This design was run with a modified .lib file in place of the original IHP SG13G2 PDK's. Gate delays, capacitances and power were changed (see the excerpt below), so these are not the results of the original IHP SG13G2. The PDK's .lef, .gds and wire RC files are unchanged.

File: config.mk
export PLATFORM = ihp-sg13g2
export DESIGN_NAME = alu_flat
export DESIGN_NICKNAME = d
export VERILOG_FILES = /design/src/rtl/alu_pkg.sv /design/src/rtl/alu_if.sv /design/src/rtl/alu_comb.sv /design/src/rtl/alu.sv /design/src/flat_wrapper.sv
export SDC_FILE = /design/constraint.sdc
export NUM_CORES = 1
export LEC_CHECK = 0
export BUFFER_PORTS_ARGS = -buffer_cell sg13g2_buf_2
export CORE_ASPECT_RATIO = 1.2
export CORE_MARGIN = 25
export CORE_UTILIZATION = 60
export DETAILED_ROUTE_END_ITERATION = 12
export LIB_FILES = /design/modified/sg13g2_stdcell_typ_1p20V_25C.lib
export PLACE_DENSITY = 0.82
export SETUP_SLACK_MARGIN = 0.3
export SYNTH_ARGS = -nofsm -noshare
export SYNTH_HDL_FRONTEND = slang
export SYNTH_SLANG_ARGS = --single-unit
File: constraint.sdc
create_clock -name clk -period 3.9 [get_ports clk]
set_clock_uncertainty 0.05 [all_clocks]
set_input_delay 0.39 -clock clk [delete_from_list [all_inputs] [get_ports clk]]
set_output_delay 0.39 -clock clk [all_outputs]
set_load 0.03 [all_outputs]
File: src/rtl/alu_pkg.sv
// Shared definitions for the FakeCPU integer ALU: default width and operation codes.
package alu_pkg;

  localparam int DEFAULT_WIDTH = 32;

  localparam logic [3:0] ALU_ADDU = 4'b0000;
  localparam logic [3:0] ALU_ADD  = 4'b0001;
  localparam logic [3:0] ALU_AND  = 4'b0100;
  localparam logic [3:0] ALU_OR   = 4'b0101;
  localparam logic [3:0] ALU_XOR  = 4'b0110;
  localparam logic [3:0] ALU_NOR  = 4'b0111;
  localparam logic [3:0] ALU_SUBU = 4'b1000;
  localparam logic [3:0] ALU_SUB  = 4'b1001;
  localparam logic [3:0] ALU_SLTU = 4'b1010;
  localparam logic [3:0] ALU_SLT  = 4'b1011;
  localparam logic [3:0] ALU_SLL  = 4'b1100;
  localparam logic [3:0] ALU_SRL  = 4'b1101;
  localparam logic [3:0] ALU_SRA  = 4'b1110;

endpackage

File: src/rtl/alu_if.sv
// Operand/result bundle between the instruction decoder (master) and the ALU (slave).
interface alu_if
  import alu_pkg::*;
#(
  parameter int WIDTH = DEFAULT_WIDTH
) ();

  logic [WIDTH-1:0] rs;
  logic [WIDTH-1:0] rt;
  logic [3:0]       ctrl;
  logic [WIDTH-1:0] rd;
  logic             overflow;

  modport master (output rs, output rt, output ctrl, input rd, input overflow);
  modport slave  (input rs, input rt, input ctrl, output rd, output overflow);

endinterface

File: src/rtl/alu_comb.sv
// Purely combinational ALU function: result and signed-overflow flag from ctrl/rs/rt.
module alu_comb
  import alu_pkg::*;
#(
  parameter int WIDTH = DEFAULT_WIDTH
) (
  input  logic [WIDTH-1:0] rs,
  input  logic [WIDTH-1:0] rt,
  input  logic [3:0]       ctrl,
  output logic [WIDTH-1:0] rd,
  output logic             overflow
);

  localparam int SHW = $clog2(WIDTH);

  logic [WIDTH-1:0] sum;
  logic [WIDTH-1:0] diff;
  logic [SHW-1:0]   shamt;
  logic             add_ov;
  logic             sub_ov;

  assign sum   = rs + rt;
  assign diff  = rs - rt;
  // Only the low bits of rt select the shift; the upper bits are don't-care.
  assign shamt = rt[SHW-1:0];

  assign add_ov = (rs[WIDTH-1] == rt[WIDTH-1]) && (sum[WIDTH-1]  != rs[WIDTH-1]);
  assign sub_ov = (rs[WIDTH-1] != rt[WIDTH-1]) && (diff[WIDTH-1] != rs[WIDTH-1]);

  always_comb begin
    rd       = '0;
    overflow = 1'b0;
    case (ctrl)
      ALU_ADDU: rd = sum;
      ALU_ADD: begin
        rd       = sum;
        overflow = add_ov;
      end
      ALU_SUBU: rd = diff;
      ALU_SUB: begin
        rd       = diff;
        overflow = sub_ov;
      end
      ALU_AND:  rd = rs & rt;
      ALU_OR:   rd = rs | rt;
      ALU_XOR:  rd = rs ^ rt;
      ALU_NOR:  rd = ~(rs | rt);
      ALU_SLTU: rd = {{(WIDTH-1){1'b0}}, (rs < rt)};
      ALU_SLT:  rd = {{(WIDTH-1){1'b0}}, ($signed(rs) < $signed(rt))};
      ALU_SLL:  rd = rs << shamt;
      ALU_SRL:  rd = rs >> shamt;
      ALU_SRA:  rd = $unsigned($signed(rs) >>> shamt);
      default: begin
        rd       = '0;
        overflow = 1'b0;
      end
    endcase
  end

endmodule

File: src/rtl/alu.sv
// Registered ALU: one cycle from operands to rd/overflow, matching the decoder's calculate cycle.
module alu
  import alu_pkg::*;
#(
  parameter int WIDTH = DEFAULT_WIDTH
) (
  input  logic    clk,
  input  logic    rst_n,
  alu_if.slave    bus
);

  logic [WIDTH-1:0] rd_next;
  logic             overflow_next;
  logic [WIDTH-1:0] rd_reg;
  logic             overflow_reg;

  alu_comb #(
    .WIDTH (WIDTH)
  ) u_comb (
    .rs       (bus.rs),
    .rt       (bus.rt),
    .ctrl     (bus.ctrl),
    .rd       (rd_next),
    .overflow (overflow_next)
  );

  always_ff @(posedge clk) begin
    if (!rst_n) begin
      rd_reg       <= '0;
      overflow_reg <= 1'b0;
    end else begin
      rd_reg       <= rd_next;
      overflow_reg <= overflow_next;
    end
  end

  assign bus.rd       = rd_reg;
  assign bus.overflow = overflow_reg;

endmodule

File: src/flat_wrapper.sv
// flat-port wrapper written by rule: the top's interface ports become plain ports
module alu_flat import alu_pkg::*;
#(
  parameter int WIDTH = DEFAULT_WIDTH
)
  (clk, rst_n, bus_rs, bus_rt, bus_ctrl, bus_rd, bus_overflow);
  alu_if #(.WIDTH(WIDTH)) bus_i ();
  input  logic clk;
  input  logic rst_n;
  input wire logic [$bits(bus_i.rs)-1:0] bus_rs;
  input wire logic [$bits(bus_i.rt)-1:0] bus_rt;
  input wire logic [$bits(bus_i.ctrl)-1:0] bus_ctrl;
  output wire logic [$bits(bus_i.rd)-1:0] bus_rd;
  output wire logic [$bits(bus_i.overflow)-1:0] bus_overflow;
  assign bus_i.rs = bus_rs;
  assign bus_i.rt = bus_rt;
  assign bus_i.ctrl = bus_ctrl;
  assign bus_rd = bus_i.rd;
  assign bus_overflow = bus_i.overflow;
  alu #(.WIDTH(WIDTH)) u_core (.clk(clk), .rst_n(rst_n), .bus(bus_i));
endmodule
File: ihp-sg13g2_excerpts/config.mk
# From ihp-sg13g2/config.mk (excerpt)
# The design's config.mk overrides what is set with ?=.
export DONT_USE_CELLS += \
sg13g2_lgcp_1 \
sg13g2_sighold \
sg13g2_slgcp_1 \
sg13g2_dfrbp_2
export IO_PLACER_V ?= Metal2
export IO_PLACER_H ?= Metal3
export CORE_MARGIN ?= 17.5
export PLACE_DENSITY ?= 0.65
export MIN_ROUTING_LAYER    ?= Metal2
export MAX_ROUTING_LAYER    ?= Metal5
File: ihp-sg13g2_excerpts/tech.lef
# From ihp-sg13g2/lef/sg13g2_tech.lef (excerpt)
LAYER Metal2
  TYPE ROUTING ;
  DIRECTION VERTICAL ;
  PITCH 0.48 ;
  WIDTH 0.20 ;
END Metal2
LAYER Metal3
  TYPE ROUTING ;
  DIRECTION HORIZONTAL ;
  PITCH 0.42 ;
  WIDTH 0.20 ;
END Metal3
LAYER Metal4
  TYPE ROUTING ;
  DIRECTION VERTICAL ;
  PITCH 0.48 ;
  WIDTH 0.20 ;
END Metal4
LAYER Metal5
  TYPE ROUTING ;
  DIRECTION HORIZONTAL ;
  PITCH 0.42 ;
  WIDTH 0.20 ;
END Metal5
# From ihp-sg13g2/lef/sg13g2_stdcell.lef (excerpt)
SITE CoreSite
  CLASS CORE ;
  SIZE 0.48 BY 3.78 ;
END CoreSite
File: ihp-sg13g2_excerpts/setRC.tcl
# From ihp-sg13g2/setRC.tcl (excerpt)
# kohm/um and pF/um, for estimates until the routed wires are extracted.
set_layer_rc -layer Metal2 -resistance 2.53519E-03 -capacitance 1.69121E-04
set_layer_rc -layer Metal3 -resistance 1.54329E-03 -capacitance 1.82832E-04
set_layer_rc -layer Metal4 -resistance 6.31424E-04 -capacitance 1.66454E-04
set_layer_rc -layer Metal5 -resistance 6.84051E-04 -capacitance 8.57431E-05
set_wire_rc -signal -resistance 2.07259E-03 -capacitance 1.73072E-04
set_wire_rc -clock -resistance 2.48603E-03 -capacitance 1.44812E-04
File: ihp-sg13g2_excerpts/modified/cells.lib
/* modified .lib: these are not the original PDK's values */
/* An excerpt, not the whole library; the values are the modified ones that the flow read. It holds,
   for a selection of cell families, the type with the most total area after synthesis of the first
   run. Some cells of the worst setup path after synthesis of the first run are included. Some of
   that path's arcs have their delay table, with only the index points near the path's slews and
   loads. Where several tables fit an arc's edges, the slowest sets its delay; tables that set no
   delay on this path are left out. The other tables are samples, cut to their first index points.
   Other cells, attributes and tables are omitted. */
/* /design/modified/sg13g2_stdcell_typ_1p20V_25C.lib (modified) */
library (sg13g2_stdcell_typ_1p20V_25C) {
  delay_model : table_lookup;
  capacitive_load_unit (1,pf);
  leakage_power_unit : "1pW";
  time_unit : "1ns";
  voltage_unit : "1V";
  input_threshold_pct_fall : 50;
  input_threshold_pct_rise : 50;
  nom_voltage : 1.2;
  output_threshold_pct_fall : 50;
  output_threshold_pct_rise : 50;
  slew_lower_threshold_pct_fall : 20;
  slew_lower_threshold_pct_rise : 20;
  slew_upper_threshold_pct_fall : 80;
  slew_upper_threshold_pct_rise : 80;
  power_lut_template (POWER_7x7ds1) {
    variable_1 : input_transition_time;
    variable_2 : total_output_net_capacitance;
  }
  lu_table_template (TIMING_DELAY_7x7ds1) {
    variable_1 : input_net_transition;
    variable_2 : total_output_net_capacitance;
  }
  power_lut_template (passive_POWER_7x1ds1) {
    variable_1 : input_transition_time;
  }
  cell (sg13g2_a21o_1) {
    area : 12.7008;
    pin (X) {
      direction : "output";
      function : "((A1*A2)+B1)";
      timing () {
        related_pin : "A1";
        timing_sense : positive_unate;
        timing_type : combinational;
        when : "!B1";
        cell_fall (TIMING_DELAY_7x7ds1) {
          index_1 ("0.0186, 0.0966, 0.174");
          index_2 ("0.001, 0.0234, 0.039");
          values ( \
            "0.102155, 0.172794, 0.212431", \
            "0.135325, 0.206715, 0.246548", \
            "0.157623, 0.23097, 0.271105" \
          );
        }
      }
    }
    pin (A1) {
      direction : "input";
      capacitance : 0.00309804;
      rise_capacitance : 0.00308938;
      fall_capacitance : 0.00310672;
    }
    pin (A2) {
      direction : "input";
      capacitance : 0.00320037;
      rise_capacitance : 0.00325058;
      fall_capacitance : 0.00315014;
    }
    pin (B1) {
      direction : "input";
      capacitance : 0.00300006;
      rise_capacitance : 0.00307339;
      fall_capacitance : 0.00292673;
    }
  }
  cell (sg13g2_a21oi_1) {
    area : 9.072;
    cell_leakage_power : 171.716;
    pin (Y) {
      direction : "output";
      function : "!((A1*A2)+B1)";
    }
    pin (A1) {
      direction : "input";
      capacitance : 0.00343587;
      rise_capacitance : 0.00340395;
      fall_capacitance : 0.00346779;
    }
    pin (A2) {
      direction : "input";
      capacitance : 0.00347642;
      rise_capacitance : 0.00352923;
      fall_capacitance : 0.0034236;
    }
    pin (B1) {
      direction : "input";
      capacitance : 0.00328125;
      rise_capacitance : 0.00336163;
      fall_capacitance : 0.00320088;
    }
  }
  cell (sg13g2_a221oi_1) {
    area : 14.5152;
    pin (Y) {
      direction : "output";
      function : "!((A1*A2)+(B1*B2)+C1)";
      timing () {
        related_pin : "A2";
        timing_sense : negative_unate;
        timing_type : combinational;
        when : "(A1 * B1 * !B2 * !C1)";
        cell_rise (TIMING_DELAY_7x7ds1) {
          index_1 ("0.0186, 0.0966, 0.174");
          index_2 ("0.001, 0.0234, 0.039");
          values ( \
            "0.131669, 0.35329, 0.505615", \
            "0.165266, 0.388281, 0.540836", \
            "0.188089, 0.414276, 0.567075" \
          );
        }
      }
    }
    pin (A1) {
      direction : "input";
      capacitance : 0.00338187;
      rise_capacitance : 0.00335302;
      fall_capacitance : 0.00341071;
    }
    pin (A2) {
      direction : "input";
      capacitance : 0.00342282;
      rise_capacitance : 0.00347787;
      fall_capacitance : 0.00336778;
    }
    pin (B1) {
      direction : "input";
      capacitance : 0.00333396;
      rise_capacitance : 0.00332448;
      fall_capacitance : 0.00334345;
    }
    pin (B2) {
      direction : "input";
      capacitance : 0.00344347;
      rise_capacitance : 0.00351718;
      fall_capacitance : 0.00336977;
    }
    pin (C1) {
      direction : "input";
      capacitance : 0.00325573;
      rise_capacitance : 0.00334404;
      fall_capacitance : 0.00316741;
    }
  }
  cell (sg13g2_and2_1) {
    area : 9.072;
    cell_leakage_power : 176.141;
    pin (X) {
      direction : "output";
      function : "(A*B)";
      timing () {
        related_pin : "A";
        timing_sense : positive_unate;
        timing_type : combinational;
        cell_rise (TIMING_DELAY_7x7ds1) {
          index_1 ("0.0186, 0.0966");
          index_2 ("0.001, 0.0234");
          values ( \
            "0.0775681, 0.158046", \
            "0.11523, 0.196847" \
          );
        }
      }
    }
    pin (A) {
      direction : "input";
      capacitance : 0.00241543;
      rise_capacitance : 0.00241715;
      fall_capacitance : 0.0024137;
    }
    pin (B) {
      direction : "input";
      capacitance : 0.00240931;
      rise_capacitance : 0.00246002;
      fall_capacitance : 0.0023586;
    }
  }
  cell (sg13g2_buf_1) {
    area : 7.2576;
    cell_leakage_power : 177.61;
    pin (X) {
      direction : "output";
      function : "A";
    }
    pin (A) {
      direction : "input";
      capacitance : 0.00230866;
      rise_capacitance : 0.00233858;
      fall_capacitance : 0.00227873;
    }
  }
  cell (sg13g2_buf_8) {
    area : 23.5872;
    pin (X) {
      direction : "output";
      function : "A";
      timing () {
        related_pin : "A";
        timing_sense : positive_unate;
        timing_type : combinational;
        cell_fall (TIMING_DELAY_7x7ds1) {
          index_1 ("0.0186, 0.0966");
          index_2 ("0.001, 0.1872");
          values ( \
            "0.0939308, 0.19159", \
            "0.149295, 0.248757" \
          );
        }
      }
    }
    pin (A) {
      direction : "input";
      capacitance : 0.0087371;
      rise_capacitance : 0.00888303;
      fall_capacitance : 0.00859117;
    }
  }
  cell (sg13g2_dfrbpq_1) {
    area : 48.9888;
    cell_leakage_power : 847.457;
    pin (Q) {
      direction : "output";
      function : "IQ";
      timing () {
        related_pin : "CLK";
        timing_sense : non_unate;
        timing_type : rising_edge;
        cell_rise (TIMING_DELAY_7x7ds1) {
          index_1 ("0.0186, 0.0966, 0.174");
          index_2 ("0.001, 0.0234");
          values ( \
            "0.167254, 0.237065", \
            "0.207455, 0.277881", \
            "0.234921, 0.305218" \
          );
        }
      }
    }
    pin (CLK) {
      direction : "input";
      capacitance : 0.00210496;
      rise_capacitance : 0.00225671;
      fall_capacitance : 0.00192791;
      internal_power () {
        rise_power (passive_POWER_7x1ds1) {
          index_1 ("0.0186, 0.0966, 0.174");
          values ( \
            "0.0125934, 0.012153, 0.0121831" \
          );
        }
      }
    }
    pin (D) {
      direction : "input";
      capacitance : 0.00107891;
      rise_capacitance : 0.00107124;
      fall_capacitance : 0.00108659;
    }
    pin (RESET_B) {
      direction : "input";
      capacitance : 0.00386586;
      rise_capacitance : 0.00387341;
      fall_capacitance : 0.00385957;
    }
    ff (IQ,IQN) {
      clear : "RESET_B'";
      clocked_on : "CLK";
      next_state : "D";
    }
  }
  cell (sg13g2_inv_1) {
    area : 5.4432;
    cell_leakage_power : 106.475;
    pin (Y) {
      direction : "output";
      function : "!(A)";
      timing () {
        related_pin : "A";
        timing_sense : negative_unate;
        timing_type : combinational;
        cell_rise (TIMING_DELAY_7x7ds1) {
          index_1 ("0.0186, 0.0966, 0.174");
          index_2 ("0.001, 0.0234");
          values ( \
            "0.020976, 0.0865948", \
            "0.0406301, 0.129927", \
            "0.0504485, 0.164251" \
          );
        }
      }
    }
    pin (A) {
      direction : "input";
      capacitance : 0.00246601;
      rise_capacitance : 0.00251051;
      fall_capacitance : 0.00242151;
    }
  }
  cell (sg13g2_mux2_1) {
    area : 18.144;
    cell_leakage_power : 288.217;
    pin (X) {
      direction : "output";
      function : "(!S*A0)+(S*A1)";
      timing () {
        related_pin : "S";
        timing_sense : negative_unate;
        timing_type : combinational;
        when : "(A0 * !A1)";
        cell_fall (TIMING_DELAY_7x7ds1) {
          index_1 ("0.174, 0.3294, 0.6408");
          index_2 ("0.001, 0.0234, 0.039");
          values ( \
            "0.216458, 0.290251, 0.331017", \
            "0.250636, 0.324535, 0.365188", \
            "0.300627, 0.374553, 0.415313" \
          );
        }
      }
      internal_power () {
        related_pin : "S";
        rise_power (POWER_7x7ds1) {
          index_1 ("0.0186, 0.0966, 0.174");
          index_2 ("0.001, 0.0234");
          values ( \
            "0.0147044, 0.0153209", \
            "0.0145564, 0.0151417", \
            "0.0145059, 0.0149765" \
          );
        }
      }
    }
    pin (A0) {
      direction : "input";
      capacitance : 0.00228005;
      rise_capacitance : 0.00231487;
      fall_capacitance : 0.00224523;
    }
    pin (A1) {
      direction : "input";
      capacitance : 0.00236538;
      rise_capacitance : 0.00240006;
      fall_capacitance : 0.0023307;
    }
    pin (S) {
      direction : "input";
      capacitance : 0.00414125;
      rise_capacitance : 0.0041792;
      fall_capacitance : 0.0041033;
    }
  }
  cell (sg13g2_nand2_1) {
    area : 7.2576;
    cell_leakage_power : 66.6214;
    pin (Y) {
      direction : "output";
      function : "!(A*B)";
    }
    pin (A) {
      direction : "input";
      capacitance : 0.00236646;
      rise_capacitance : 0.00240066;
      fall_capacitance : 0.00233226;
    }
    pin (B) {
      direction : "input";
      capacitance : 0.00244206;
      rise_capacitance : 0.00253874;
      fall_capacitance : 0.00234536;
    }
  }
  cell (sg13g2_nand2_2) {
    area : 10.8864;
    pin (Y) {
      direction : "output";
      function : "!(A*B)";
      timing () {
        related_pin : "B";
        timing_sense : negative_unate;
        timing_type : combinational;
        cell_fall (TIMING_DELAY_7x7ds1) {
          index_1 ("0.0966, 0.174, 0.3294");
          index_2 ("0.001, 0.0468");
          values ( \
            "0.0625175, 0.185467", \
            "0.0770917, 0.219856", \
            "0.0953071, 0.276316" \
          );
        }
      }
    }
    pin (A) {
      direction : "input";
      capacitance : 0.00458513;
      rise_capacitance : 0.00466106;
      fall_capacitance : 0.0045092;
    }
    pin (B) {
      direction : "input";
      capacitance : 0.00468477;
      rise_capacitance : 0.00488089;
      fall_capacitance : 0.00448864;
    }
  }
  cell (sg13g2_nor2_1) {
    area : 7.2576;
    cell_leakage_power : 135.995;
    pin (Y) {
      direction : "output";
      function : "!(A+B)";
    }
    pin (A) {
      direction : "input";
      capacitance : 0.00237173;
      rise_capacitance : 0.0023495;
      fall_capacitance : 0.00239396;
    }
    pin (B) {
      direction : "input";
      capacitance : 0.00227687;
      rise_capacitance : 0.00233436;
      fall_capacitance : 0.00221937;
    }
  }
  cell (sg13g2_nor2b_2) {
    area : 12.7008;
    pin (Y) {
      direction : "output";
      function : "!(A+!B_N)";
      timing () {
        related_pin : "A";
        timing_sense : negative_unate;
        timing_type : combinational;
        cell_fall (TIMING_DELAY_7x7ds1) {
          index_1 ("0.0186, 0.0966, 0.174");
          index_2 ("0.001, 0.0468");
          values ( \
            "0.0186485, 0.0708771", \
            "0.0365448, 0.113843", \
            "0.0459618, 0.146154" \
          );
        }
      }
    }
    pin (A) {
      direction : "input";
      capacitance : 0.00442389;
      rise_capacitance : 0.00454582;
      fall_capacitance : 0.00430196;
    }
    pin (B_N) {
      direction : "input";
      capacitance : 0.00209077;
      rise_capacitance : 0.00212552;
      fall_capacitance : 0.00205602;
    }
  }
  cell (sg13g2_o21ai_1) {
    area : 9.072;
    cell_leakage_power : 139.304;
    pin (Y) {
      direction : "output";
      function : "!((A1+A2)*B1)";
      timing () {
        related_pin : "A2";
        timing_sense : negative_unate;
        timing_type : combinational;
        cell_fall (TIMING_DELAY_7x7ds1) {
          index_1 ("0.0186, 0.0966, 0.174");
          index_2 ("0.001, 0.0234, 0.039");
          values ( \
            "0.0546581, 0.185805, 0.275025", \
            "0.0869662, 0.23455, 0.324922", \
            "0.104627, 0.274736, 0.369392" \
          );
        }
      }
      internal_power () {
        related_pin : "B1";
        rise_power (POWER_7x7ds1) {
          index_1 ("0.0186, 0.0966, 0.174");
          index_2 ("0.001, 0.0234, 0.039");
          values ( \
            "0.00191602, 0.00249704, 0.00248842", \
            "0.0017425, 0.00223001, 0.0022741", \
            "0.00191025, 0.00206635, 0.00222062" \
          );
        }
      }
    }
    pin (A1) {
      direction : "input";
      capacitance : 0.00367499;
      rise_capacitance : 0.00377596;
      fall_capacitance : 0.00357402;
    }
    pin (A2) {
      direction : "input";
      capacitance : 0.00364125;
      rise_capacitance : 0.00384502;
      fall_capacitance : 0.00343749;
    }
    pin (B1) {
      direction : "input";
      capacitance : 0.0034985;
      rise_capacitance : 0.00359659;
      fall_capacitance : 0.00340041;
    }
  }
  cell (sg13g2_or2_1) {
    area : 9.072;
    cell_leakage_power : 110.299;
    pin (X) {
      direction : "output";
      function : "(A+B)";
      timing () {
        related_pin : "A";
        timing_sense : positive_unate;
        timing_type : combinational;
        cell_rise (TIMING_DELAY_7x7ds1) {
          index_1 ("0.0186, 0.0966");
          index_2 ("0.001, 0.0234, 0.039");
          values ( \
            "0.0755314, 0.163937, 0.222137", \
            "0.125331, 0.214438, 0.272709" \
          );
        }
      }
    }
    pin (A) {
      direction : "input";
      capacitance : 0.00244406;
      rise_capacitance : 0.00243471;
      fall_capacitance : 0.00245341;
    }
    pin (B) {
      direction : "input";
      capacitance : 0.00227415;
      rise_capacitance : 0.00232547;
      fall_capacitance : 0.00222282;
    }
  }
  cell (sg13g2_tiehi) {
    area : 7.2576;
    cell_leakage_power : 56.3241;
    pin (L_HI) {
      direction : "output";
      function : "1";
    }
  }
  cell (sg13g2_xnor2_1) {
    area : 14.5152;
    cell_leakage_power : 196.715;
    pin (Y) {
      direction : "output";
      function : "!(A^B)";
      timing () {
        related_pin : "A";
        timing_sense : non_unate;
        timing_type : combinational;
        cell_rise (TIMING_DELAY_7x7ds1) {
          index_1 ("0.0186, 0.0966");
          index_2 ("0.001, 0.0234, 0.039");
          values ( \
            "0.0527642, 0.180823, 0.268057", \
            "0.0794797, 0.212026, 0.299613" \
          );
        }
      }
    }
    pin (A) {
      direction : "input";
      capacitance : 0.00444121;
      rise_capacitance : 0.00446743;
      fall_capacitance : 0.00441499;
    }
    pin (B) {
      direction : "input";
      capacitance : 0.00401976;
      rise_capacitance : 0.00403659;
      fall_capacitance : 0.00400294;
    }
  }
}
(results with the modified .lib)
-- Word-level counts from Yosys, hierarchy flattened
Index checks and enable logic that the tools add are counted.
- register bits after elaboration: 33
- logic and storage cells: 36
- output and inout port bits: 33
- input port bits: 70
- equality and inequality tests: 16
- add/subtract/negate cells: 2
- shift-type cells: 3
- bitwise gates (word level): 4
- order comparisons: 2
- muxes and demuxes: 2
- reduce and logical (&&, ||, !) cells: 5
- operators with widths (operator ; count):
    $pmux W32 S11 ; 1
    $lt A32 B32 Y1 ; 2
    $add A32 B32 Y32 ; 1
    $and A32 B32 Y32 ; 1
    $not A32 Y32 ; 1
    $or A32 B32 Y32 ; 1
    $shl A32 B5 Y32 ; 1
    $shr A32 B5 Y32 ; 1
    $sshr A32 B5 Y32 ; 1
    $sub A32 B32 Y32 ; 1
    $xor A32 B32 Y32 ; 1
    $eq A4 B4 Y1 const B ; 7
    $eq A4 B3 Y1 const B ; 4
    $eq A4 B1 Y1 const B ; 1
    $logic_not A4 Y1 ; 1
    $reduce_or A2 Y1 ; 2
    $ne A1 B1 Y1 ; 3
    $logic_and A1 B1 Y1 ; 2
    $pmux W1 S2 ; 1
    $eq A1 B1 Y1 ; 1

-- Logic depth before layout (Yosys ltp)
Gate-level depths: netlist of the first run.
- depth after elaboration: 4
- depth in mapped cells: 19

-- Modules after synthesis
Synthesis of the first run repeated with hierarchy kept, for this count alone.
- cell total of the unflattened synthesis: 1574
- area, all modules: 16851.2 sq um
- by module, submodules not included (module ; area each (sq um) ; cells each ; times used):
    alu_comb ; 14857.2 ; 1504 ; 1
    alu ; 1994.0 ; 70 ; 1

-- Worst setup path before layout of the first run
OpenSTA, ideal clock, no wires.
- path kind: input port to flip-flop
- start point: input port bus_rt[0]
- end point: register u_core.rd_reg[30], in the netlist u_core.bus.rd[30]
- arrival time: 2908 ps
- setup slack: 797 ps
- required time: 3705 ps
- path buffers: 4
- cell stages on the path: 17
- setup time: 145 ps
- path through: buf_8 > a21o_1 > a221oi_1 > nor2b_2 > buf_8 > o21ai_1 > a221oi_1 > o21ai_1 > nand2_2 > buf_8 > o21ai_1 > buf_4 > o21ai_1 > o21ai_1 > mux2_1 > a221oi_1 > o21ai_1
- cells in the longest elaborated chain, start to end: 2
- elaborated cells between the ends (all ways): 6
- classes of those cells: add/sub: 2; shift: 3; mux: 1
- RTL lines (item ; line ; text):
    from (decl) ; flat_wrapper.sv:11 ; input wire logic [$bits(bus_i.rt)-1:0] bus_rt;
    $add A32 B32 Y32 (tied with other cells) ; alu_comb.sv:22 ; assign sum = rs + rt;
    $pmux W32 S11 (*) ; alu_comb.sv:33 ; case (ctrl)
    to (signal assigned) ; alu.sv:32 ; rd_reg <= rd_next;
    to (decl) ; alu.sv:14 ; logic [WIDTH-1:0] rd_reg;
Mark *: on every way between the ends. The rest lies on a longest branch, timed or not.
A chain may end at the register's enable or synchronous reset.

-- Final worst setup path of the first run
- start point: input port bus_rs[2]
- end point: register u_core.rd_reg[30], in the netlist u_core.bus.rd[30]
- cells in the longest elaborated chain, start to end: 2
- elaborated cells between the ends (all ways): 6
- classes of those cells: add/sub: 2; shift: 3; mux: 1
- RTL lines (item ; line ; text):
    from (decl) ; flat_wrapper.sv:10 ; input wire logic [$bits(bus_i.rs)-1:0] bus_rs;
    $add A32 B32 Y32 (tied with other cells) ; alu_comb.sv:22 ;
    $pmux W32 S11 (*) ; alu_comb.sv:33 ;
Marked as above.

-- The excerpt's cells in the synthesized netlist of the first run
- cells by type (cell ; count ; area of all instances (sq um)):
    mux2_1 ; 109 ; 1977.7
    o21ai_1 ; 194 ; 1760.0
    dfrbpq_1 ; 33 ; 1616.6
    nor2_1 ; 221 ; 1603.9
    a21oi_1 ; 172 ; 1560.4
    buf_1 ; 174 ; 1262.8
    nand2_1 ; 145 ; 1052.4
    a221oi_1 ; 55 ; 798.3
    xnor2_1 ; 46 ; 667.7
    a21o_1 ; 33 ; 419.1
    inv_1 ; 57 ; 310.3
    and2_1 ; 29 ; 263.1
    buf_8 ; 8 ; 188.7
    or2_1 ; 20 ; 181.4
    nor2b_2 ; 1 ; 12.7
    nand2_2 ; 1 ; 10.9
    tiehi ; 1 ; 7.3
    other types (16) ; 322 ; 3419.7
    all cells ; 1621 ; 17112.9

-- Slew, load and delay along the worst setup path after synthesis of the first run
OpenSTA, ideal clock, no wires.
- path kind: input port to flip-flop
- arrival at the input port: 0.3900 ns
- arcs (cell ; timing arc ; transitions ; input slew (ns) ; fanout ; load capacitance (pF) ; cell delay (ns) ; output arrival (ns)):
    buf_8 ; A->X ; fall->fall ; 0.0000 ; 9 ; 0.0210 ; 0.0912 ; 0.4812
    a21o_1 ; A1->X ; fall->fall ; 0.0340 ; 2 ; 0.0065 ; 0.1262 ; 0.6073
    a221oi_1 ; A2->Y ; fall->rise ; 0.0419 ; 2 ; 0.0064 ; 0.1952 ; 0.8025
    nor2b_2 ; A->Y ; rise->fall ; 0.1654 ; 1 ; 0.0086 ; 0.0611 ; 0.8636
    buf_8 ; A->X ; fall->fall ; 0.0432 ; 5 ; 0.0170 ; 0.1198 ; 0.9834
    o21ai_1 ; A1->Y ; fall->rise ; 0.0340 ; 3 ; 0.0093 ; 0.1820 ; 1.1654
    a221oi_1 ; B2->Y ; rise->fall ; 0.1826 ; 3 ; 0.0095 ; 0.1622 ; 1.3276
    o21ai_1 ; A1->Y ; fall->rise ; 0.1210 ; 1 ; 0.0049 ; 0.1801 ; 1.5077
    nand2_2 ; B->Y ; rise->fall ; 0.1304 ; 1 ; 0.0086 ; 0.0907 ; 1.5984
    buf_8 ; A->X ; fall->fall ; 0.0609 ; 5 ; 0.0181 ; 0.1330 ; 1.7314
    o21ai_1 ; A1->Y ; fall->rise ; 0.0355 ; 1 ; 0.0039 ; 0.1302 ; 1.8616
    buf_4 ; A->X ; rise->rise ; 0.1138 ; 4 ; 0.0147 ; 0.1945 ; 2.0561
    o21ai_1 ; A2->Y ; rise->fall ; 0.0538 ; 3 ; 0.0116 ; 0.1346 ; 2.1907
    o21ai_1 ; A1->Y ; fall->rise ; 0.1364 ; 2 ; 0.0086 ; 0.2243 ; 2.4150
    mux2_1 ; S->X ; rise->fall ; 0.1792 ; 1 ; 0.0034 ; 0.2254 ; 2.6404
    a221oi_1 ; A2->Y ; fall->rise ; 0.0408 ; 1 ; 0.0038 ; 0.1694 ; 2.8098
    o21ai_1 ; A2->Y ; rise->fall ; 0.1418 ; 1 ; 0.0011 ; 0.0979 ; 2.9077
- arrival time: 2.9077 ns
- required time: 3.7048 ns
- setup slack: 0.7971 ns

(results with the modified .lib)
==> results.ini, run 1 <==
[drt]
postRouteAntennaNets = 0
drt_iter0_drc = 1242
wl_per_cell_um = 28.1
detail_route.wirelength_mm = 48.5
via_per_inst = 7.18
drc = 0
dr.pass1.iters = 5
vias = 12400

[synth]
synth.top_cell.area_share_pct = 11.6
synth.lib_cells_used.distinct = 33
syn-mean-instance-area_um2 = 10.6
synth_most_common_cell = nor2_1
synth-main-ff-cell = dfrbpq_1
synthTopCellsByArea = mux2_1, o21ai_1, dfrbpq_1
synth.ff_latch_count = 33
yosys_warnings = 1
synth_top_area_cell = mux2_1
synth_commonest_cells = nor2_1, o21ai_1, buf_1
postSynthCellCount = 1621
netlist_area_um2 = 17100
synth.yosys.seq_area_share_pct = 9.45

[die]
die-width_um = 204
die_h_um = 235
num_rows = 48
num_tap_cells = 0
ios = 103
floorplan.initialDensity_pct = 61.4
design.die.area_um2 = 48000
core_um2 = 27900

[layout]
final_layout_size_suffix_gt1_share_pct = 7.01
antenna_cells = 0
area.growth.synth_to_final_pct = 5.06
largest_register_ffs = 32
layout.nets = 1790
stdcell_count = 1725
fillers = 1626
finish.instance_area_um2 = 18000

[sta]
rsz0062_at_grt = false
timing.final.crit_share_pct = 88.6
max-slew-margin-rel_pct = 77.3
slew_viol_final = 0
finalHoldViolCount = 0
tns_ns = 0
clock.fmax_mhz = 290
tightestPinTransition_ns = 0.570
timing.final.crit_period_ns = 3.45
number_of_max_fanout_violations_in_the_final_report = 0
timing.final.setup_violations = 0

[power]
max-vdd-ir-drop_v = 0.00267
power_density_nw_per_um2 = 101
cellLeakagePower_uw = 0.755
total_power_uw = 1810

[placement]
postPlaceCellArea_um2 = 17700
routabilityCongestion = 0.642
placedCellCount = 1709
dp_hpwl_mm = 40.9
numPortBuffers = 102

[critical_path]
crit_path_end_kind = flip-flop
start_kind = input port
critical_path_peak_fanout = 7
critical_path_arrival_ns = 3.55
worstPathRequired_ns = 3.99
timing.setup.critical_path_class = in -> reg

[clocking]
cts.htree.levels = 3
cts_buffers = 9
cts_hold_buf = 0
tritoncts = built
clock_sink_count = 33
cts.path.max_buffers = 2
cts_root_buf = buf_8
worst_setup_hold_path_clk_slew_ns = 0.05
post-cts-setup-buffers = 0
cells_resized_by_post_cts_repair = 0

[grt]
gr_ovfl_total = 0
track_usage_pct = 13.1
grt_max_degree = 9
number_of_antenna_violations_at_the_first_check_in_global_routing = 0
grt_pass1_wl_mm = 73.8
vias_in_the_first_global_route = 11100

[job]
timing.max_cap.violations = 0

[min_path]
hp-start = rst_n
timing.hold.worst_endpoint = u_core.bus.rd[3]
worst_hold_path_type = in -> reg
hold_path_depth = 3

[outcome]
outcome = finished, final reports clean

[critical path, stage by stage]
cell,delay [ns]
buf_2,0.10
buf_1,0.20
nor2_1,0.09
a21oi_1,0.10
nor2b_2,0.14
o21ai_1,0.32
a221oi_1,0.26
o21ai_1,0.23
nand2_2,0.16
o21ai_1,0.37
o21ai_1,0.31
o21ai_1,0.32
mux2_1,0.25
a221oi_1,0.19
o21ai_1,0.11
[cell usage in the layout (no fill, tap or decap), drive strengths merged]
cell,Yosys,layout
xnor2,46,46
or2,20,20
nor4,6,6
nand2b,42,42
mux2,109,109
nand4,18,18
nor2,221,221
nand3,32,32
and3,6,6
a21oi,173,173
inv,57,57
and2,29,29
a22oi,61,61
xor2,38,38
dfrbpq,33,33
nor2b,30,30
and4,2,2
buf,215,287
nand3b,4,4
a21o,33,33
a221oi,55,55
or4,3,3
or3,6,6
o21ai,194,194
nand2,146,146
tiehi,1,33
nor3,41,41
[layer usage]
layer	share of wire (%)	wire length [um]	track usage (%)	vias to the layer above
Metal4	14	6720	2.52	23
Metal1	-	-	-	5761
Metal2	43	20800	32.1	5643
Metal5	0.27	132	0	-
Metal3	43	20800	19.4	966
[cell type report]
| class | instances | area, um^2 | share of cell area [%] |
|---|---|---|---|
| Inverter | 57 | 310 | 1.73 |
| Clock buffer | 16 | 263 | 1.46 |
| Tie cell | 33 | 240 | 1.33 |
| Timing Repair Buffer | 271 | 2170 | 12.1 |
| Sequential cell | 33 | 1620 | 8.99 |
| Multi-Input combinational cell | 1315 | 13400 | 74.4 |
[power by group]
group | switching, uW | internal (uW)
clock network | 106 | 207
registers | 3.70 | 561
logic | 518 | 416
[how the worst max path moves through the flow]
stage	depth (start not counted)	slack, ns	from	endpoint
after global routing	14	0.32	bus_rs[1]	u_core.bus.rd[30]
after global placement	14	0.45	bus_rs[1]	u_core.bus.rd[30]
final	15	0.45	bus_rs[2]	u_core.bus.rd[30]
after CTS	14	0.55	bus_rs[1]	u_core.bus.rd[30]
after floorplan	17	0.80	bus_rt[0]	u_core.bus.rd[30]
after detailed placement	14	0.28	bus_rs[1]	u_core.bus.rd[30]
[stage by stage]
stage                     worst slack [ns]  hold slack, ns  utilization (%)
after floorplan                      0.797           0.562                -
after global placement               0.448           0.661             63.6
after detailed placement             0.284           0.661             63.6
after CTS                            0.552           0.384             64.5
after global routing                 0.315           0.398             64.5
final                                0.446           0.409             64.5
[cells by family (layout without fill, tap and decap cells)]
group	after synthesis	in the layout	share of synthesized area, %
flops	33	33	9.45
mux	109	109	11.6
other cells	1	33	0.0424
simple gates	606	606	29.0
compound gates	516	516	30.5
xor+xnor	84	84	7.12
buf+inv	272	344	12.3
No activity file was read; power rests on OpenSTA's default activity.
==> run 2: changes to the inputs <==
--- a/config.mk
+++ b/config.mk
@@ -8,11 +8,12 @@
 export BUFFER_PORTS_ARGS = -buffer_cell sg13g2_buf_2
 export CORE_ASPECT_RATIO = 1.2
 export CORE_MARGIN = 25
-export CORE_UTILIZATION = 60
+export CORE_UTILIZATION = 55
 export DETAILED_ROUTE_END_ITERATION = 12
 export LIB_FILES = /design/modified/sg13g2_stdcell_typ_1p20V_25C.lib
-export PLACE_DENSITY = 0.82
+export PLACE_DENSITY = 0.77
 export SETUP_SLACK_MARGIN = 0.3
 export SYNTH_ARGS = -nofsm -noshare
 export SYNTH_HDL_FRONTEND = slang
 export SYNTH_SLANG_ARGS = --single-unit
+export TNS_END_PERCENT = 50
(results with the modified .lib)
==> run 2 against run 1 <==
Effect of this change: global-route usage is 0.87 points lower; final cell count grew 0.12%; clock power is essentially flat; combinational power about the same; total power shrank 0.14%; maximum frequency rose by 4.9%; sequential share of layout area hardly changed; die area grew 7.0%; clock-buffer cell count is the same; flip-flop and latch count did not move; sequential power hardly changed; via count decreased by 1.4%.
==> results.ini, run 2 (same netlist as run 1, synthesis figures left out) <==
[outcome]
outcome = finished, final reports clean

[critical_path]
worstPathRequired_ns = 3.98  ; about the same
timing.critical_path.max_delay_family = compound AO/OA/AOI/OAI gates
start_kind = input port
critical_path_peak_fanout = 6  ; -1
timing.setup.critical_path_class = in -> reg
path_common_cell = o21ai_1
slowest_stage = o21ai_1
critical_path_buf_inv_count = 1  ; -1
crit_path_end_kind = flip-flop
max_stage_delay_ns = 0.31  ; -0.06 ns
path_cells = buf_2 > a21o_1 > a221oi_1 > nor2b_2 > o21ai_1 > a221oi_1 > o21ai_1 > nand2_2 > o21ai_1 > o21ai_1 > o21ai_1 > mux2_1 > a221oi_1 > o21ai_1
critical_path_arrival_ns = 3.37  ; -0.18 ns

[drt]
route.metal3.wl_mm = 21.2  ; +1.9%
via_per_inst = 7.07  ; -1.5%
drc = 0  ; unchanged
vias = 12200  ; -1.4%
drt-metal2-wl_mm = 21.7  ; +4.3%
routed-wl-metal4_mm = 5.60  ; -17%
drt_iter0_drc = 1441  ; +16%
dr.pass1.iters = 5  ; unchanged
postRouteAntennaNets = 0  ; unchanged
detail_route.wirelength_mm = 48.5  ; +0.17%
wl_per_cell_um = 28.1  ; about the same

[die]
die-width_um = 211  ; +3.4%
core_um2 = 30300  ; +8.7%
num_rows = 50  ; +4.2%
ios = 103  ; unchanged
design.die.area_um2 = 51300  ; +7.0%
num_tap_cells = 0  ; unchanged
die_h_um = 243  ; +3.5%
floorplan.initialDensity_pct = 56.5  ; -4.9 points

[clocking]
clock_sink_count = 33  ; unchanged
cts.path.max_buffers = 2  ; unchanged
cells_resized_by_post_cts_repair = 0  ; unchanged
tritoncts = built
cts.htree.levels = 3  ; unchanged
cts_hold_buf = 0  ; unchanged
cts_buffers = 9  ; unchanged
post-cts-setup-buffers = 0  ; unchanged
cts_root_buf = buf_8
worst_setup_hold_path_clk_slew_ns = 0.04  ; about the same

[power]
share_seq_of_total_power_pct = 31.2  ; about the same
pwr-share-clk_pct = 17.2  ; about the same
combinational_power_share_pct = 51.6  ; about the same
intPower_uw = 1180  ; about the same
max-vdd-ir-drop_v = 0.00205  ; -23%
switching_share_of_power_pct = 34.6  ; -0.12 points
power_density_nw_per_um2 = 101  ; -0.16%
net-switching-power_uw = 625  ; -0.48%
cellLeakagePower_uw = 0.895  ; +19%

[sta]
timing.final.setup_violations = 0  ; unchanged
timing.final.crit_period_ns = 3.29  ; -0.163 ns
max-slew-margin-rel_pct = 76.8  ; -0.45 points
clock.fmax_mhz = 304  ; +4.9%
finalHoldViolCount = 0  ; unchanged
number_of_max_fanout_violations_in_the_final_report = 0  ; unchanged
tightestPinTransition_ns = 0.581  ; +0.0112 ns
timing.final.crit_share_pct = 84.4  ; -4.2 points
slew_viol_final = 0  ; unchanged
rsz0062_at_grt = false
tns_ns = 0  ; unchanged

[grt]
vias_in_the_first_global_route = 11000  ; -1.1%
gr_ovfl_total = 0  ; unchanged
number_of_antenna_violations_at_the_first_check_in_global_routing = 0  ; unchanged
grt_max_degree = 9  ; unchanged
grt_pass1_wl_mm = 73.7  ; -0.18%
track_usage_pct = 12.2  ; -0.87 points

[min_path]
worst_hold_path_type = in -> reg

[layout]
area.growth.synth_to_final_pct = 5.08  ; about the same
largest_register_ffs = 32  ; unchanged
final_layout_size_suffix_gt1_share_pct = 6.83  ; -0.18 points
finish.utilization_pct = 59.4  ; -5.2 points
stdcell_count = 1727  ; +0.12%
layout.nets = 1792  ; +0.11%
antenna_cells = 0  ; unchanged
final_cell_mix = nor2_1, o21ai_1, buf_1
fillers = 1840  ; +13%
layout.cells.most_common = nor2_1

[placement]
placedCellCount = 1709  ; unchanged
numPortBuffers = 102  ; unchanged
dp_hpwl_mm = 41.0  ; +0.28%
routabilityCongestion = 0.593  ; -7.6%

[job]
timing.max_cap.violations = 0  ; unchanged

-- run 2: cell count changes in the layout (fill, tap and decap cells not counted) --
cell and change:
buf_2 -2, buf_4 -1, buf_1 +5
-- run 2: per-stage QoR --
| step | setup slack, ns | hold WS, ns | total power, uW | cell area (um^2) |
|---|---|---|---|---|
| final | 0.609 | 0.441 | 1810 | 18000 |
| after global routing | 0.317 | 0.438 | 1900 | 18000 |
| after CTS | 0.582 | 0.411 | 1790 | 18000 |
| after detailed placement | 0.289 | 0.660 | 1480 | 17700 |
| after global placement | 0.410 | 0.661 | 1460 | 17700 |
| after floorplan | 0.797 | 0.562 | 1290 | 17300 |
-- run 2: cell type report --
class                           count  area [um^2]  share of cell area, %
Inverter                           57          310                   1.73
Multi-Input combinational cell   1315        13400                   74.4
Clock buffer                       16          263                   1.46
Timing Repair Buffer              273         2170                   12.1
Tie cell                           33          240                   1.33
Sequential cell                    33         1620                   8.99
-- run 2: final timing paths --
kind	slack (ns)	to	cells past startpoint	start
min	0.44	u_core.bus.overflow	4	rst_n
max	0.61	u_core.bus.rd[30]	14	bus_rs[1]
-- run 2: power groups by stage --
| stage | logic [uW] | registers [uW] | clock network (uW) |
|---|---|---|---|
| final | 934 | 564 | 311 |
| after global placement | 894 | 571 | 0 |
| after floorplan | 688 | 598 | 0 |
| after detailed placement | 905 | 571 | 0 |
| after global routing | 1010 | 565 | 332 |
| after CTS | 909 | 564 | 318 |
-- run 2: layer usage --
metal | GRT usage (%) | part of all wire [%] | vias to the layer above
Metal5 | 0 | 0.080 | -
Metal1 | - | - | 5764
Metal4 | 1.33 | 12 | 7
Metal3 | 18.6 | 44 | 817
Metal2 | 30.5 | 45 | 5630
==> run 3: changes to the inputs <==
==> constraint.sdc (replaced) <==
create_clock -name clk -period 3.1 [get_ports clk]
set_clock_uncertainty 0.05 [all_clocks]
set_input_delay 0.31 -clock clk [delete_from_list [all_inputs] [get_ports clk]]
set_output_delay 0.31 -clock clk [all_outputs]
set_load 0.03 [all_outputs]
(results with the modified .lib)
==> run 3 against run 2 <==
Effect of this change: sequential power rose by 26%; hold slack got worse by 0.087 ns; sequential share of layout area fell by 0.50 points; clock-buffer cell count did not move; final cell count rose by 4.8%; global-route usage rose by 0.29 points; combinational power rose by 34%; critical path depth did not move; clock power rose by 27%; non-clock buffer count rose by 83; flip-flop and latch count did not move; highest routed layer unchanged.
==> results.ini, run 3 (same netlist as run 1, synthesis figures left out) <==
[grt]
gr_ovfl_total = 0  ; unchanged
number_of_antenna_violations_at_the_first_check_in_global_routing = 0  ; unchanged
metal4_demand_to_capacity_share_in_global_routing_pct = 1.35  ; +0.017 points
globalRoutemetal2Util_pct = 31.5  ; +1.0 points
grt_pass1_wl_mm = 75.4  ; +2.3%
metal3_usage_pct = 18.8  ; +0.21 points
track_usage_pct = 12.5  ; +0.29 points
most_crowded_layer_gr = Metal2
grt_max_degree = 9  ; unchanged
vias_in_the_first_global_route = 11300  ; +2.4%

[outcome]
outcome = finished, final reports clean

[die]
design.die.area_um2 = 51300  ; unchanged
floorplan.initialDensity_pct = 56.5  ; unchanged
num_rows = 50  ; unchanged
core_um2 = 30300  ; unchanged
die-width_um = 211  ; unchanged
num_tap_cells = 0  ; unchanged
ios = 103  ; unchanged
die_h_um = 243  ; unchanged

[min_path]
worst_hold_path_type = in -> reg

[drt]
drc = 0  ; unchanged
drt_iter0_drc = 1437  ; -0.28%
postRouteAntennaNets = 0  ; unchanged
vias = 12700  ; +4.1%
dr.pass1.iters = 5  ; unchanged
detail_route.wirelength_mm = 50.2  ; +3.4%
wl_per_cell_um = 27.7  ; -1.4%
via_per_inst = 7.02  ; -0.70%

[sta]
setup_ws_ns = 0.0550  ; -0.554 ns
timing.final.setup_violations = 0  ; unchanged
finalHoldViolCount = 0  ; unchanged
clock.fmax_mhz = 328
slew_viol_final = 0  ; unchanged
timing.final.crit_period_ns = 3.05
timing.final.crit_share_pct = 98.2
max-slew-margin-rel_pct = 78.7  ; +1.8 points
rsz0062_at_grt = true
tightestPinTransition_ns = 0.535  ; -0.0463 ns
number_of_max_fanout_violations_in_the_final_report = 0  ; unchanged

[placement]
routabilityCongestion = 0.619  ; +4.4%
place_ws_ns = -0.167  ; -0.456 ns
postPlaceCellArea_um2 = 18200  ; +2.9%
placedCellCount = 1766  ; +3.3%
dp_hpwl_mm = 42.2  ; +2.8%
numPortBuffers = 102  ; unchanged

[clocking]
worst_setup_hold_path_clk_slew_ns = 0.05  ; about the same
tritoncts = built
cts.path.max_buffers = 2  ; unchanged
cts_root_buf = buf_8
clock_sink_count = 33  ; unchanged
cts_hold_buf = 0  ; unchanged
cts_buffers = 9  ; unchanged
cts.htree.levels = 3  ; unchanged

[critical_path]
crit_path_end_kind = flip-flop
critical_path_arrival_ns = 3.13  ; -0.24 ns
timing.setup.critical_path_class = in -> reg
worstPathRequired_ns = 3.18  ; -0.80 ns
start_kind = input port
critical_path_peak_fanout = 4  ; -2

[power]
max-vdd-ir-drop_v = 0.00287  ; +40%
cellLeakagePower_uw = 0.866  ; -3.3%
power_density_nw_per_um2 = 124  ; +23%

[layout]
layout.nets = 1875  ; +4.6%
finish.utilization_pct = 62.8  ; +3.5 points
layout.cells.most_common = buf_1
finish.instance_area_um2 = 19000  ; +5.9%
stdcell_count = 1810  ; +4.8%
final_layout_size_suffix_gt1_share_pct = 8.56  ; +1.7 points
largest_register_ffs = 32  ; unchanged
final_cell_mix = buf_1, nor2_1, o21ai_1
antenna_cells = 0  ; unchanged
area.growth.synth_to_final_pct = 11.3

[job]
timing.max_cap.violations = 0  ; unchanged

## run 3: cell count changes in the layout (fill, tap and decap cells not counted), moves of 3 or more
cell,previous run,this run
buf_8,9,23
buf_1,174,231
buf_16,0,3
buf_2,106,109
buf_4,0,6
## run 3: timing repair
action | CTS | global route
setup endpoints to repair | 7 | 16
cloned | 0 | 0
setup buffers | 12 | 16
pin swaps | 18 | 55
gates resized for setup | 10 | 33
## run 3: metal layers
| layer | vias to the layer above | share of wire, % | wire length (um) |
|---|---|---|---|
| Metal1 | 5945 | - | - |
| Metal2 | 5795 | 44 | 22000 |
| Metal3 | 946 | 43 | 21500 |
| Metal4 | 29 | 13 | 6450 |
| Metal5 | - | 0.42 | 211 |
## run 3: power by group
| group | total (uW) | internal [uW] | switching (uW) |
|---|---|---|---|
| clock | 395 | 260 | 134 |
| combinational | 1250 | 581 | 672 |
| sequential | 710 | 705 | 4.75 |
| total | 2360 | 1550 | 811 |
## run 3: worst max-delay path: stages
cell	delay (ns)
buf_16	0.09
a21o_1	0.14
a221oi_1	0.25
nor2b_2	0.10
o21ai_1	0.30
a221oi_1	0.24
o21ai_1	0.21
nand2_2	0.12
o21ai_1	0.24
o21ai_1	0.26
o21ai_1	0.27
mux2_1	0.25
a221oi_1	0.21
o21ai_1	0.12
## run 3: layout make-up
type / instances / area (um^2)
Clock buffer: 16 / 263
Timing Repair Buffer: 356 / 3170
Inverter: 57 / 316
Multi-Input combinational cell: 1315 / 13400
Fill cell: 1794 / 11300
Tie cell: 33 / 240
Sequential cell: 33 / 1620
## run 3: final timing paths
kind | from | to | slack, ns | cells after the start
worst min-delay path | rst_n | u_core.bus.overflow | 0.35 | 4
worst max-delay path | bus_rs[0] | u_core.bus.rd[30] | 0.05 | 14
## run 3: stage by stage
stage               setup TNS, ns  total power [uW]  hold WS (ns)
global placement          -0.0191              1870         0.581
floorplan                       0              1620         0.473
CTS                             0              2310         0.318
finish                          0              2360         0.354
global route              -0.0592              2480         0.350
detailed placement         -0.559              1890         0.581
